### src/rtl/regfile_arb_pkg.sv
// -----------------------------------------------------------------------------
// regfile_arb_pkg
//   Shared types and helpers for the register-file write-port arbiter.
//   - addr_width(): register address width for a given register count
//   - wr_req_t    : one register write request {rd, data}, sized for the
//                   default 32 x 32-bit configuration
//   - port_sel_t  : which source owns the write port in a given cycle
// -----------------------------------------------------------------------------
package regfile_arb_pkg;

    localparam int WIDTH_DEF = 32;
    localparam int DEPTH_DEF = 32;

    function automatic int addr_width(input int depth);
        return (depth > 1) ? $clog2(depth) : 1;
    endfunction

    localparam int AW_DEF = addr_width(DEPTH_DEF);

    typedef struct packed {
        logic [AW_DEF-1:0]    rd;
        logic [WIDTH_DEF-1:0] data;
    } wr_req_t;

    typedef enum logic [1:0] {
        SEL_NONE,
        SEL_WB,
        SEL_LLU
    } port_sel_t;

endpackage

### src/rtl/llu_result_fifo.sv
// -----------------------------------------------------------------------------
// llu_result_fifo
//   Small FIFO holding long-latency-unit results until the write port is free.
//   Ports:
//     clk, rst             clock, asynchronous active-high reset
//     in_valid / in_ready  enqueue handshake (in_ready = not full)
//     in_rd, in_data       destination register and result to enqueue
//     head_valid           FIFO non-empty
//     head_rd, head_data   oldest entry
//     pop                  dequeue the head this cycle (ignored when empty)
// -----------------------------------------------------------------------------
module llu_result_fifo #(
    parameter int QDEPTH = 2,
    parameter int WIDTH  = 32,
    parameter int AW     = 5
) (
    input  logic             clk,
    input  logic             rst,
    input  logic             in_valid,
    output logic             in_ready,
    input  logic [AW-1:0]    in_rd,
    input  logic [WIDTH-1:0] in_data,
    output logic             head_valid,
    output logic [AW-1:0]    head_rd,
    output logic [WIDTH-1:0] head_data,
    input  logic             pop
);

    localparam int PW = (QDEPTH > 1) ? $clog2(QDEPTH) : 1;
    localparam int CW = $clog2(QDEPTH) + 1;

    logic [AW-1:0]    rd_mem   [QDEPTH];
    logic [WIDTH-1:0] data_mem [QDEPTH];
    logic [PW-1:0]    wr_ptr;
    logic [PW-1:0]    rd_ptr;
    logic [CW-1:0]    count;
    logic             push;
    logic             do_pop;

    assign in_ready   = (count != CW'(QDEPTH));
    assign head_valid = (count != '0);
    assign push       = in_valid && in_ready;
    assign do_pop     = pop && head_valid;
    assign head_rd    = rd_mem[rd_ptr];
    assign head_data  = data_mem[rd_ptr];

    // NOTE: storage has no reset; an entry is only observable once count says
    // it was written, so clearing the array would only cost reset fan-out.
    always_ff @(posedge clk) begin
        if (push) begin
            rd_mem[wr_ptr]   <= in_rd;
            data_mem[wr_ptr] <= in_data;
        end
    end

    // NOTE: sequential state uses non-blocking assignments so every register
    // samples pre-edge values regardless of statement order.
    // QDEPTH is a power of two, so pointers wrap by natural overflow.
    always_ff @(posedge clk or posedge rst) begin
        if (rst) begin
            wr_ptr <= '0;
            rd_ptr <= '0;
            count  <= '0;
        end else begin
            if (push)   wr_ptr <= wr_ptr + 1'b1;
            if (do_pop) rd_ptr <= rd_ptr + 1'b1;
            case ({push, do_pop})
                2'b10:   count <= count + 1'b1;
                2'b01:   count <= count - 1'b1;
                default: count <= count;
            endcase
        end
    end

endmodule

### src/rtl/regfile_wr_arbiter.sv
// -----------------------------------------------------------------------------
// regfile_wr_arbiter
//   Shares the register file's single write port between the pipeline WB stage
//   (priority) and queued long-latency-unit results, and tracks destinations
//   of in-flight LLU ops so decode can stall on RAW/WAW hazards.
//   Ports:
//     clk, rst                    clock, asynchronous active-high reset
//     wb_valid, wb_rd, wb_data    WB result (always accepted)
//     llu_valid/llu_ready,
//     llu_rd, llu_data            LLU result enqueue handshake
//     issue_valid, issue_rd       LLU op issued; marks rd pending
//     dec_rs1, dec_rs2, dec_rd    decode operands checked against pending
//     hazard_stall                decode must stall (combinational)
//     drain_req                   upstream must hold wb_valid=0 next cycle
//     REGWRITE, ADR_WR_REG,
//     WR_DATA                     registered register-file write port
// -----------------------------------------------------------------------------
module regfile_wr_arbiter
    import regfile_arb_pkg::*;
#(
    parameter int  WIDTH      = 32,
    parameter int  DEPTH      = 32,
    parameter int  QDEPTH     = 2,
    parameter int  STARVE_MAX = 4,
    localparam int AW         = addr_width(DEPTH)
) (
    input  logic             clk,
    input  logic             rst,
    input  logic             wb_valid,
    input  logic [AW-1:0]    wb_rd,
    input  logic [WIDTH-1:0] wb_data,
    input  logic             llu_valid,
    output logic             llu_ready,
    input  logic [AW-1:0]    llu_rd,
    input  logic [WIDTH-1:0] llu_data,
    input  logic             issue_valid,
    input  logic [AW-1:0]    issue_rd,
    input  logic [AW-1:0]    dec_rs1,
    input  logic [AW-1:0]    dec_rs2,
    input  logic [AW-1:0]    dec_rd,
    output logic             hazard_stall,
    output logic             drain_req,
    output logic             REGWRITE,
    output logic [AW-1:0]    ADR_WR_REG,
    output logic [WIDTH-1:0] WR_DATA
);

    localparam int SW = $clog2(STARVE_MAX + 1);

    logic             fifo_valid;
    logic [AW-1:0]    head_rd;
    logic [WIDTH-1:0] head_data;
    logic             pop;
    logic             wb_write;
    port_sel_t        sel;
    logic [DEPTH-1:0] pending;
    logic [DEPTH-1:0] pending_next;
    logic [SW-1:0]    starve_cnt;
    logic [SW-1:0]    starve_next;

    llu_result_fifo #(
        .QDEPTH (QDEPTH),
        .WIDTH  (WIDTH),
        .AW     (AW)
    ) u_fifo (
        .clk        (clk),
        .rst        (rst),
        .in_valid   (llu_valid),
        .in_ready   (llu_ready),
        .in_rd      (llu_rd),
        .in_data    (llu_data),
        .head_valid (fifo_valid),
        .head_rd    (head_rd),
        .head_data  (head_data),
        .pop        (pop)
    );

    // A WB result targeting x0 is a no-op and must not block a FIFO drain.
    assign wb_write = wb_valid && (wb_rd != '0);

    // NOTE: every always_comb output gets a default first so no path leaves
    // it unassigned and no latch is inferred.
    always_comb begin
        sel = SEL_NONE;
        if (wb_write)        sel = SEL_WB;
        else if (fifo_valid) sel = SEL_LLU;
    end

    // An x0 entry still gets popped; it just produces no write.
    assign pop = (sel == SEL_LLU);

    // Clear before set so a same-cycle re-issue of the draining rd stays pending.
    always_comb begin
        pending_next = pending;
        if (pop && (head_rd != '0))            pending_next[head_rd]  = 1'b0;
        if (issue_valid && (issue_rd != '0))   pending_next[issue_rd] = 1'b1;
        pending_next[0] = 1'b0;
    end

    // Counts cycles the FIFO waits behind WB; an empty FIFO or a drain resets it.
    always_comb begin
        starve_next = starve_cnt;
        if (!fifo_valid || pop)
            starve_next = '0;
        else if ((sel == SEL_WB) && (starve_cnt != SW'(STARVE_MAX)))
            starve_next = starve_cnt + 1'b1;
    end

    assign hazard_stall = pending[dec_rs1] | pending[dec_rs2] | pending[dec_rd];

    // Address/data hold their last value on idle cycles; only REGWRITE drops.
    always_ff @(posedge clk or posedge rst) begin
        if (rst) begin
            REGWRITE   <= 1'b0;
            ADR_WR_REG <= '0;
            WR_DATA    <= '0;
            drain_req  <= 1'b0;
            pending    <= '0;
            starve_cnt <= '0;
        end else begin
            pending    <= pending_next;
            starve_cnt <= starve_next;
            drain_req  <= (starve_next == SW'(STARVE_MAX));
            REGWRITE   <= 1'b0;
            case (sel)
                SEL_WB: begin
                    REGWRITE   <= 1'b1;
                    ADR_WR_REG <= wb_rd;
                    WR_DATA    <= wb_data;
                end
                SEL_LLU: begin
                    if (head_rd != '0) begin
                        REGWRITE   <= 1'b1;
                        ADR_WR_REG <= head_rd;
                        WR_DATA    <= head_data;
                    end
                end
                default: ;
            endcase
        end
    end

    // Decode should have stalled any op whose destination is still in flight.
    a_no_reissue_pending: assert property (
        @(posedge clk) disable iff (rst)
        (issue_valid && (issue_rd != '0)) |-> !pending[issue_rd]
    ) else $error("LLU issue to already-pending rd");

endmodule

### config.mk
export PLATFORM = ihp-sg13g2
export DESIGN_NAME = regfile_wr_arbiter
export DESIGN_NICKNAME = d
export VERILOG_FILES = /design/src/rtl/regfile_arb_pkg.sv /design/src/rtl/llu_result_fifo.sv /design/src/rtl/regfile_wr_arbiter.sv
export SDC_FILE = /design/constraint.sdc
export NUM_CORES = 1
export LEC_CHECK = 0
export BUFFER_PORTS_ARGS = -buffer_cell sg13g2_buf_2
export CAP_MARGIN = 40
export CORE_ASPECT_RATIO = 2
export CORE_MARGIN = 30
export CORE_UTILIZATION = 61
export DETAILED_ROUTE_END_ITERATION = 16
export PLACE_DENSITY_LB_ADDON = 0.1
export SYNTH_ARGS = -nofsm -noshare
export SYNTH_HDL_FRONTEND = slang
export SYNTH_SLANG_ARGS = --single-unit
export TNS_END_PERCENT = 10
### constraint.sdc
create_clock -name clk -period 4.35 [get_ports clk]
set_clock_uncertainty 0.05 [all_clocks]
set_input_delay 0.435 -clock clk [delete_from_list [all_inputs] [get_ports clk]]
set_output_delay 0.435 -clock clk [all_outputs]
set_load 0.005 [all_outputs]
### ihp-sg13g2_excerpts/config.mk
# Excerpt of ihp-sg13g2/config.mk
# A value set with ?= is a default, which the design's own settings replace.
export DONT_USE_CELLS += \
sg13g2_lgcp_1 \
sg13g2_sighold \
sg13g2_slgcp_1 \
sg13g2_dfrbp_2
export IO_PLACER_V ?= Metal2
export IO_PLACER_H ?= Metal3
export CORE_MARGIN ?= 17.5
export PLACE_DENSITY ?= 0.65
export MIN_ROUTING_LAYER    ?= Metal2
export MAX_ROUTING_LAYER    ?= Metal5
### ihp-sg13g2_excerpts/tech.lef
# Excerpt of ihp-sg13g2/lef/sg13g2_tech.lef
LAYER Metal2
  TYPE ROUTING ;
  DIRECTION VERTICAL ;
  PITCH 0.48 ;
  WIDTH 0.20 ;
END Metal2
LAYER Metal3
  TYPE ROUTING ;
  DIRECTION HORIZONTAL ;
  PITCH 0.42 ;
  WIDTH 0.20 ;
END Metal3
LAYER Metal4
  TYPE ROUTING ;
  DIRECTION VERTICAL ;
  PITCH 0.48 ;
  WIDTH 0.20 ;
END Metal4
LAYER Metal5
  TYPE ROUTING ;
  DIRECTION HORIZONTAL ;
  PITCH 0.42 ;
  WIDTH 0.20 ;
END Metal5
# Excerpt of ihp-sg13g2/lef/sg13g2_stdcell.lef
SITE CoreSite
  CLASS CORE ;
  SIZE 0.48 BY 3.78 ;
END CoreSite
### ihp-sg13g2_excerpts/setRC.tcl
# Excerpt of ihp-sg13g2/setRC.tcl
# Resistance in kohm and capacitance in pF, per um of wire. Final timing uses extracted values instead.
set_layer_rc -layer Metal2 -resistance 2.53519E-03 -capacitance 1.69121E-04
set_layer_rc -layer Metal3 -resistance 1.54329E-03 -capacitance 1.82832E-04
set_layer_rc -layer Metal4 -resistance 6.31424E-04 -capacitance 1.66454E-04
set_layer_rc -layer Metal5 -resistance 6.84051E-04 -capacitance 8.57431E-05
set_wire_rc -signal -resistance 2.07259E-03 -capacitance 1.73072E-04
set_wire_rc -clock -resistance 2.48603E-03 -capacitance 1.44812E-04
### ihp-sg13g2_excerpts/cells.lib
/* Parts of the Liberty data used for synthesis and timing (excerpt, values as in the source). It
   holds, for a selection of cell families, the type with the most total area after synthesis (run
   1). It also covers part of the worst setup path after layout (run 1). Some of that path's arcs
   have their delay table, in full. The other tables are samples, cut to their first index points.
   Everything else is left out. */
/* ihp-sg13g2/lib/sg13g2_stdcell_typ_1p20V_25C.lib */
library (sg13g2_stdcell_typ_1p20V_25C) {
  delay_model : table_lookup;
  capacitive_load_unit (1,pf);
  leakage_power_unit : "1pW";
  time_unit : "1ns";
  voltage_unit : "1V";
  nom_temperature : 25;
  nom_voltage : 1.2;
  operating_conditions (sg13g2_stdcell_typ_1p20V_25C) {
    process : 1;
    temperature : 25;
    voltage : 1.2;
  }
  power_lut_template (POWER_7x7ds1) {
    variable_1 : input_transition_time;
    variable_2 : total_output_net_capacitance;
  }
  lu_table_template (TIMING_DELAY_7x7ds1) {
    variable_1 : input_net_transition;
    variable_2 : total_output_net_capacitance;
  }
  power_lut_template (passive_POWER_7x1ds1) {
    variable_1 : input_transition_time;
  }
  cell (sg13g2_buf_2) {
    area : 9.072;
    pin (X) {
      direction : "output";
      function : "A";
      timing () {
        related_pin : "A";
        timing_sense : positive_unate;
        timing_type : combinational;
        cell_fall (TIMING_DELAY_7x7ds1) {
          index_1 ("0.0186, 0.0966, 0.174, 0.3294, 0.6408, 1.263, 2.5074");
          index_2 ("0.001, 0.0468, 0.078, 0.1296, 0.216, 0.36, 0.6");
          values ( \
            "0.0610477, 0.122568, 0.157706, 0.215185, 0.311077, 0.470558, 0.736255", \
            "0.0973287, 0.160149, 0.195372, 0.252816, 0.348678, 0.508213, 0.773823", \
            "0.121182, 0.185907, 0.221283, 0.278717, 0.374545, 0.533945, 0.799671", \
            "0.154834, 0.224317, 0.259635, 0.317004, 0.4127, 0.572011, 0.837483", \
            "0.200369, 0.278554, 0.314848, 0.371552, 0.466412, 0.625818, 0.890958", \
            "0.25536, 0.348347, 0.386094, 0.442896, 0.537948, 0.696205, 0.961124", \
            "0.323575, 0.436744, 0.478766, 0.539276, 0.635419, 0.794093, 1.05872" \
          );
        }
      }
    }
    pin (A) {
      direction : "input";
      capacitance : 0.00261926;
    }
  }
  cell (sg13g2_dfrbpq_1) {
    area : 48.9888;
    cell_leakage_power : 510.516;
    pin (Q) {
      direction : "output";
      function : "IQ";
    }
    pin (CLK) {
      direction : "input";
      capacitance : 0.00276968;
      internal_power () {
        rise_power (passive_POWER_7x1ds1) {
          index_1 ("0.0186, 0.0966");
          values ( \
            "0.0110468, 0.0106605" \
          );
        }
      }
    }
    pin (D) {
      direction : "input";
      capacitance : 0.00141962;
    }
    pin (RESET_B) {
      direction : "input";
      capacitance : 0.00508666;
    }
    ff (IQ,IQN) {
      clear : "RESET_B'";
      clocked_on : "CLK";
      next_state : "D";
    }
  }
  cell (sg13g2_mux2_1) {
    area : 18.144;
    cell_leakage_power : 246.339;
    pin (X) {
      direction : "output";
      function : "(!S*A0)+(S*A1)";
      internal_power () {
        related_pin : "S";
        rise_power (POWER_7x7ds1) {
          index_1 ("0.0186, 0.0966");
          index_2 ("0.001, 0.0234");
          values ( \
            "0.00907677, 0.00945737", \
            "0.00898543, 0.00934673" \
          );
        }
      }
    }
    pin (A0) {
      direction : "input";
      capacitance : 0.00278055;
    }
    pin (A1) {
      direction : "input";
      capacitance : 0.00288461;
    }
    pin (S) {
      direction : "input";
      capacitance : 0.00505031;
    }
  }
  cell (sg13g2_nor2b_1) {
    area : 9.072;
    cell_leakage_power : 130.258;
    pin (Y) {
      direction : "output";
      function : "!(A+!B_N)";
    }
    pin (A) {
      direction : "input";
      capacitance : 0.00292348;
    }
    pin (B_N) {
      direction : "input";
      capacitance : 0.00226593;
    }
  }
  cell (sg13g2_o21ai_1) {
    area : 9.072;
    cell_leakage_power : 126.64;
    pin (Y) {
      direction : "output";
      function : "!((A1+A2)*B1)";
    }
    pin (A1) {
      direction : "input";
      capacitance : 0.00337155;
    }
    pin (A2) {
      direction : "input";
      capacitance : 0.0033406;
    }
    pin (B1) {
      direction : "input";
      capacitance : 0.00320963;
    }
  }
  cell (sg13g2_or4_1) {
    area : 14.5152;
    pin (X) {
      direction : "output";
      function : "(A+B+C+D)";
      timing () {
        related_pin : "D";
        timing_sense : positive_unate;
        timing_type : combinational;
        cell_fall (TIMING_DELAY_7x7ds1) {
          index_1 ("0.0186, 0.0966, 0.174, 0.3294, 0.6408, 1.263, 2.5074");
          index_2 ("0.001, 0.0234, 0.039, 0.0648, 0.108, 0.18, 0.3");
          values ( \
            "0.140717, 0.227439, 0.269335, 0.331066, 0.429531, 0.590212, 0.856676", \
            "0.166576, 0.253652, 0.295168, 0.357419, 0.455544, 0.61642, 0.883114", \
            "0.190548, 0.278023, 0.319844, 0.382225, 0.48088, 0.641735, 0.908405", \
            "0.228767, 0.317814, 0.359922, 0.422907, 0.522306, 0.683671, 0.950641", \
            "0.28448, 0.377771, 0.420189, 0.482628, 0.582711, 0.744735, 1.0125", \
            "0.356484, 0.462667, 0.506908, 0.571073, 0.669032, 0.830473, 1.09893", \
            "0.458188, 0.582065, 0.629707, 0.696459, 0.79715, 0.960207, 1.22607" \
          );
        }
      }
    }
    pin (A) {
      direction : "input";
      capacitance : 0.00258785;
    }
    pin (B) {
      direction : "input";
      capacitance : 0.00249715;
    }
    pin (C) {
      direction : "input";
      capacitance : 0.00246439;
    }
    pin (D) {
      direction : "input";
      capacitance : 0.00238229;
    }
  }
}
* Cells and area after synthesis (run 1), for the excerpt's cell types
Instances and area:
- dfrbpq_1 | count 151, area of all instances 7397.3 µm²
- mux2_1 | count 211, area of all instances 3828.4 µm²
- o21ai_1 | count 67, area of all instances 607.8 µm²
- nor2b_1 | count 17, area of all instances 154.2 µm²
- buf_2 | count 12, area of all instances 108.9 µm²
- or4_1 | count 2, area of all instances 29.0 µm²
- types not in the excerpt (30) | count 144, area of all instances 1823.4 µm²
- total | count 604, area of all instances 13949.0 µm²

* Slew, load and delay along the final worst setup path (run 1)
Loads are pin plus wire capacitance. Wire resistance can move a delay away from a plain table lookup.
Start of the path: path kind input port to output port, arrival at the input port 0.4350 ns
Arc by arc:
- buf_2 | pins A->X, transitions rise->rise, input wire delay 0.0000 ns, input transition 0.0001 ns, output load 0.0500 pF, cell delay 0.1207 ns
- buf_1 | pins A->X, transitions rise->rise, input wire delay 0.0008 ns, input transition 0.1081 ns, output load 0.0471 pF, cell delay 0.2181 ns
- mux4_1 | pins S0->X, transitions rise->fall, input wire delay 0.0011 ns, input transition 0.1967 ns, output load 0.0052 pF, cell delay 0.2802 ns
- nor2b_1 | pins A->Y, transitions fall->rise, input wire delay 0.0000 ns, input transition 0.0462 ns, output load 0.0070 pF, cell delay 0.0799 ns
- nor3_1 | pins A->Y, transitions rise->fall, input wire delay 0.0001 ns, input transition 0.0773 ns, output load 0.0066 pF, cell delay 0.0670 ns
- or4_1 | pins C->X, transitions fall->fall, input wire delay 0.0001 ns, input transition 0.0502 ns, output load 0.0036 pF, cell delay 0.1867 ns
- or4_1 | pins D->X, transitions fall->fall, input wire delay 0.0000 ns, input transition 0.0433 ns, output load 0.0037 pF, cell delay 0.1592 ns
- buf_2 | pins A->X, transitions fall->fall, input wire delay 0.0000 ns, input transition 0.0436 ns, output load 0.0083 pF, cell delay 0.0825 ns
End of the path: data arrival time 1.6317 ns, data required time 3.8650 ns, setup slack 2.2333 ns

==> metrics.txt, run 1 <==
pins over their slew limit=0; H-tree depth=5; global-route wire length before repair=44.8 mm; row count=56; max-fanout violation count=1; die footprint=45700 µm²; Fin. Hold Viols=0; Remaining DRCs=0; critical-path cell list=buf_2 -> buf_1 -> mux4_1 -> nor2b_1 -> nor3_1 -> or4_1 -> or4_1 -> buf_2; GRT Total Usage=between 8 and 9%; DP Area=~16000 µm²; Post-Syn Area=around 14000 µm²; largest cells by area after synthesis=dfrbpq_1, mux2_1, o21ai_1; via count=5739; post-CTS resize count=0; # clock sinks=between 150 and 200; Longest Clk Path Bufs=3; Buffers on Ports=139; Critical R2R Launch=u_fifo.rd_ptr; Min Hold Slack=213 ps; failing checks=fanout limit; Final setup viols=0; WL Metal3=between 10 and 15 mm; # Max-Cap Violations=0; DR WL Metal4=1.54 mm; post-CTS setup buffer count=0; minimum clock period=about 2100 ps; n_diodes=0; maximum VDD drop=5.26 mV; share of cells above drive strength 1=22.1%; die height=274 µm; Pre-antenna DRT Iters=5; post-synth cell types=36; IO Count=140; hold worst-path end=u_fifo.data_mem[0][30]; #FFs+latches synth=151; fin nets=roughly 970; largest net degree at the start of global routing=17; data arrival time of the worst path=1630 ps; via/cell ratio=6.53; total leakage power=between 400 and 500 nW; Tot Pwr=6.22 mW; Post-DRT Antenna Nets=0; Mapped Cells=just over 600; Rel. slew slack=roughly three quarters; Crit Path Max Fanout=7; Worst Path Class, Setup=in -> out; Main synth FF type=dfrbpq_1; well tap count=0; Inst Count DP=821; r2r endpoint=WR_DATA[23]; Core Area=22600 µm²; sequential share of the synthesized area=53.0%; drt initial violations=between 300 and 400; list of most frequent post-synthesis cells=mux2_1, dfrbpq_1, o21ai_1; global route overflow=0; WL/cell=34.3 µm; fillcell total=897; routed wire length=30.1 mm; die width=167 µm; path depth of the worst reg2reg path=7; status=finished with violations; setup ws final=2230 ps; startpoint types=input pin; Place WS=2250 ps; Worst EP required=3870 ps; post-synth top area share=a little over half; area of the multi-input gates=~6000 µm²; PwrDens=362 nW/µm²; critical path endpoint category=output pin; top cell type by total area after synthesis=dfrbpq_1; Synth warnings=1; RSZ-0062 raised after global routing=no; vias in the first global route=5854; mean area per synthesized cell=around 23 µm²; WL Metal2=16.1 mm; Worst R2R Setup Slack=2460 ps; TritonCTS clock tree=done; CTS Root Cell=buf_8; Fmax=0.472 GHz; routability cong.=about 0.55; initial antenna violation count=0; CTS Hold Bufs=0; slowest cell on the critical path=mux4_1; Critical Path Max Stage Delay=280 ps; Final TNS setup=0 ps; design area=around 17000 µm²; Starting Density=61.8%; most frequent cell after synthesis=mux2_1; Layout area overhead=23.0%; Post-Layout Cell Count=~900; final core occ=76.1%; FF/Latch Area=between 7000 and 8000 µm²; Worst Hold Launch=llu_data[30]; Clk Latency, worst-skew pair=370 ps; post-DP HPWL=23.7 mm; CTS clk-pin slew, worst paths=around 30 ps; Slew @ Worst Pin=579 ps; CTS buffer count=49; hold crit path type=in -> reg; WHS Path Cells=2; period utilisation layout=between 40% and 50%
[metal layers]
| metal | GRT usage, % | vias to the layer above | share of wire, % |
|---|---|---|---|
| Metal4 | 0.164 | 4 | 5.1 |
| Metal5 | 0 | - | 0.086 |
| Metal1 | - | 2799 | - |
| Metal2 | 23.4 | 2693 | 54 |
| Metal3 | 12.6 | 243 | 41 |
[power breakdown]
group	switching (mW)	internal (mW)
Combinational	0.626	0.904
Clock	0.486	1.10
Sequential	0.306	2.80
Total	1.42	4.80
[layout make-up]
cell class | instances | share of cell area [%]
tie | 74 | 3.13
timing repair buffer | 186 | 9.35
inverter | 11 | 0.349
clock buffer | 49 | 8.77
multi-input combinational | 399 | 35.0
sequential | 151 | 43.1
clock inverter | 9 | 0.286
[sequential cells by signal, indices dropped and copies added, names as in the netlist]
| register | cells |
|---|---|
| u_fifo.wr_ptr | 1 |
| u_fifo.rd_mem | 10 |
| REGWRITE | 1 |
| WR_DATA | 32 |
| starve_cnt | 3 |
| u_fifo.count | 2 |
| u_fifo.data_mem | 64 |
| drain_req | 1 |
| pending | 31 |
| u_fifo.rd_ptr | 1 |
| ADR_WR_REG | 5 |
[how the worst max path moves through the flow]
stage / slack [ps] / startpoint / depth (start not counted) / endpoint
floorplan: 2320 / rst / 1 / ADR_WR_REG[0]
global placement: 2280 / dec_rs1[2] / 8 / hazard_stall
detailed placement: 2250 / wb_rd[3] / 8 / WR_DATA[29]
CTS: 2260 / dec_rs1[1] / 8 / hazard_stall
global route: 2200 / dec_rs2[0] / 8 / hazard_stall
finish: 2230 / dec_rs2[0] / 8 / hazard_stall
[cell families after synthesis]
kind of cell    synth area share (%)
buf+inv                         3.86
flops                           53.0
compound gates                  5.14
other cells                   0.0520
simple gates                    6.23
mux                             31.3
xor+xnor                       0.416
[layout by cell type (no fill, tap or decap)]
| cell type | synthesis | routed |
|---|---|---|
| tiehi | 1 | 74 |
| or3_1 | 2 | 2 |
| o21ai_1 | 67 | 67 |
| nand4_1 | 5 | 5 |
| a22oi_1 | 2 | 2 |
| inv_1 | 11 | 20 |
| nor2_2 | 1 | 1 |
| buf_8 | 2 | 33 |
| dfrbpq_1 | 151 | 151 |
| or2_1 | 2 | 2 |
| nand2b_1 | 7 | 7 |
| or4_1 | 2 | 2 |
| a221oi_1 | 1 | 1 |
| nand3_1 | 9 | 9 |
| buf_1 | 20 | 46 |
| mux4_1 | 14 | 14 |
| a21oi_2 | 1 | 1 |
| nand2_1 | 17 | 17 |
| nor3_2 | 1 | 1 |
| a21o_1 | 1 | 1 |
| xor2_1 | 1 | 1 |
| nor4_1 | 3 | 3 |
| mux2_1 | 211 | 211 |
| nand3b_1 | 2 | 2 |
| nor2b_2 | 1 | 1 |
| a21oi_1 | 5 | 5 |
| buf_2 | 12 | 140 |
| xnor2_1 | 3 | 3 |
| nor4_2 | 1 | 1 |
| nor3_1 | 12 | 12 |
| and2_1 | 2 | 2 |
| buf_16 | 2 | 16 |
| and4_1 | 1 | 1 |
| nor2_1 | 8 | 8 |
| nor2b_1 | 17 | 17 |
[worst max-delay path, delay by kind of cell]
family,cells,cell delay (ps)
buffers and inverters,3,420
muxes,1,280
and+or+nand+nor,4,500
(Power assumes the default switching activity.)
==> run 2: changes to the inputs <==
CORE_UTILIZATION = 57   (was 61)
clock period = 2 ns   (was 4.35 ns; I/O delays follow)
==> metrics.txt, run 2 (synthesis results as in run 1) <==
max reg flops=64; Fmax=0.572 GHz; Buf+Inv Stages, Crit Path=2; commonest non-fill, non-tap cell in the layout=mux2_1; startpoint types=register; Layout area overhead=27.8%; Rel. slew slack=84.8%; pins over their slew limit=0; Inst Count DP=830; DR WL Metal4=1.95 mm; share of cells above drive strength 1=21.1%; most frequent cells in the layout=mux2_1, dfrbpq_1, buf_2; Crit Path Max Fanout=8; data arrival time of the worst path=1940 ps; Top reg by flops=u_fifo.data_mem; slowest cell on the critical path=buf_1; Clk Latency, worst-skew pair=about 360 ps; WL Metal3=11.2 mm; Buffers on Ports=approximately 140; delay-heaviest family, CP=multiplexers; initial antenna violation count=0; setup ws final=253 ps; total leakage power=543 nW; critical-path cell list=buf_1 -> mux2_1 -> nor2_2 -> nand2_1 -> a21oi_2 -> buf_1 -> mux2_1; vias in the first global route=5991; n_diodes=0; Place WS=around 260 ps; design area=around 18000 µm²; post-CTS setup buffer count=0; global-route wire length before repair=45.2 mm; hold crit path type=in -> reg; post-CTS resize count=0; Min Hold Slack=50.5 ps; CTS Root Cell=buf_8; critical path endpoint category=register; drt initial violations=325; maximum VDD drop=5.92 mV; die width=about 170 µm; period utilisation layout=87.3%; Worst EP required=2190 ps; Critical Path Max Stage Delay=between 200 and 300 ps; GRT Total Usage=under 10%; CTS clk-pin slew, worst paths=30 ps; minimum clock period=1750 ps; row count=58; WL Metal2=between 15 and 20 mm; die height=281 µm; final core occ=74.0%; largest registers=u_fifo.data_mem (64), WR_DATA (32), pending (31); H-tree depth=5; global route overflow=0; Final TNS setup=0 ps; IO Count=between 100 and 150; routed wire length=30.2 mm; CTS Hold Bufs=37; WL/cell=32.7 µm; DP Area=between 15000 and 20000 µm²; well tap count=0; Critical R2R Launch=u_fifo.rd_ptr; routability cong.=0.535; Fin. Hold Viols=0; Post-Layout Cell Count=roughly 930; largest net degree at the start of global routing=17; TritonCTS clock tree=done; # Max-Cap Violations=0; Final setup viols=0; fin nets=1017; die footprint=~48000 µm²; Remaining DRCs=0; Worst Path Class, Setup=reg -> reg; PwrDens=760 nW/µm²; via count=5719; Worst Hold Launch=llu_valid; Longest Clk Path Bufs=3; via/cell ratio=between 6 and 7; post-DP HPWL=24.1 mm; Slew @ Worst Pin=382 ps; Tot Pwr=13.5 mW; CTS buffer count=49; Core Area=around 24000 µm²; status=finished with violations; Post-DRT Antenna Nets=0; Worst Setup SP=u_fifo.rd_ptr; # clock sinks=around 150; RSZ-0062 raised after global routing=no; failing checks=fanout limit; max-fanout violation count=1; Pre-antenna DRT Iters=4; Starting Density=between 50 and 60%
run 2: cell count changes in the layout (fill, tap and decap cells not counted):
cell and delta:
buf_1 +8, dlygate4sd3_1 +37, buf_4 +1
run 2: routing by layer:
metal,vias up,part of all wire [%],track usage (%)
Metal1,2896,-,-
Metal2,2608,57,23.1
Metal3,215,37,11.1
Metal4,0,6.4,0.922
Metal5,-,0,0
run 2: path summary, 6_finish.rpt:
kind	to	slack (ps)	cells after the start
max in group asynchronous	REGWRITE	1240	4
min in group asynchronous	u_fifo.rd_ptr	300	3
hold reg to reg	starve_cnt[0]	240	1
setup reg to reg	WR_DATA[3]	250	7
setup / recovery	WR_DATA[3]	250	7
hold / removal	u_fifo.wr_ptr	50	3
run 2: cell type report:
type | instances | area, µm²
Timing Repair Buffer | 232 | 2280
Inverter | 11 | 59.9
Multi-Input combinational cell | 399 | 6010
Tie cell | 74 | 537
Clock buffer | 49 | 1500
Fill cell | 998 | 6270
Clock inverter | 9 | 49.0
Sequential cell | 151 | 7400
run 2: power by group:
group	total [mW]	switching, mW	internal [mW]
clock	3.43	1.05	2.38
combinational	3.40	1.38	2.02
sequential	6.72	0.635	6.08
run 2: tightest hold or removal path, stage by stage:
cell	delay, ps
buf_2	90
nand2_1	60
xnor2_1	70
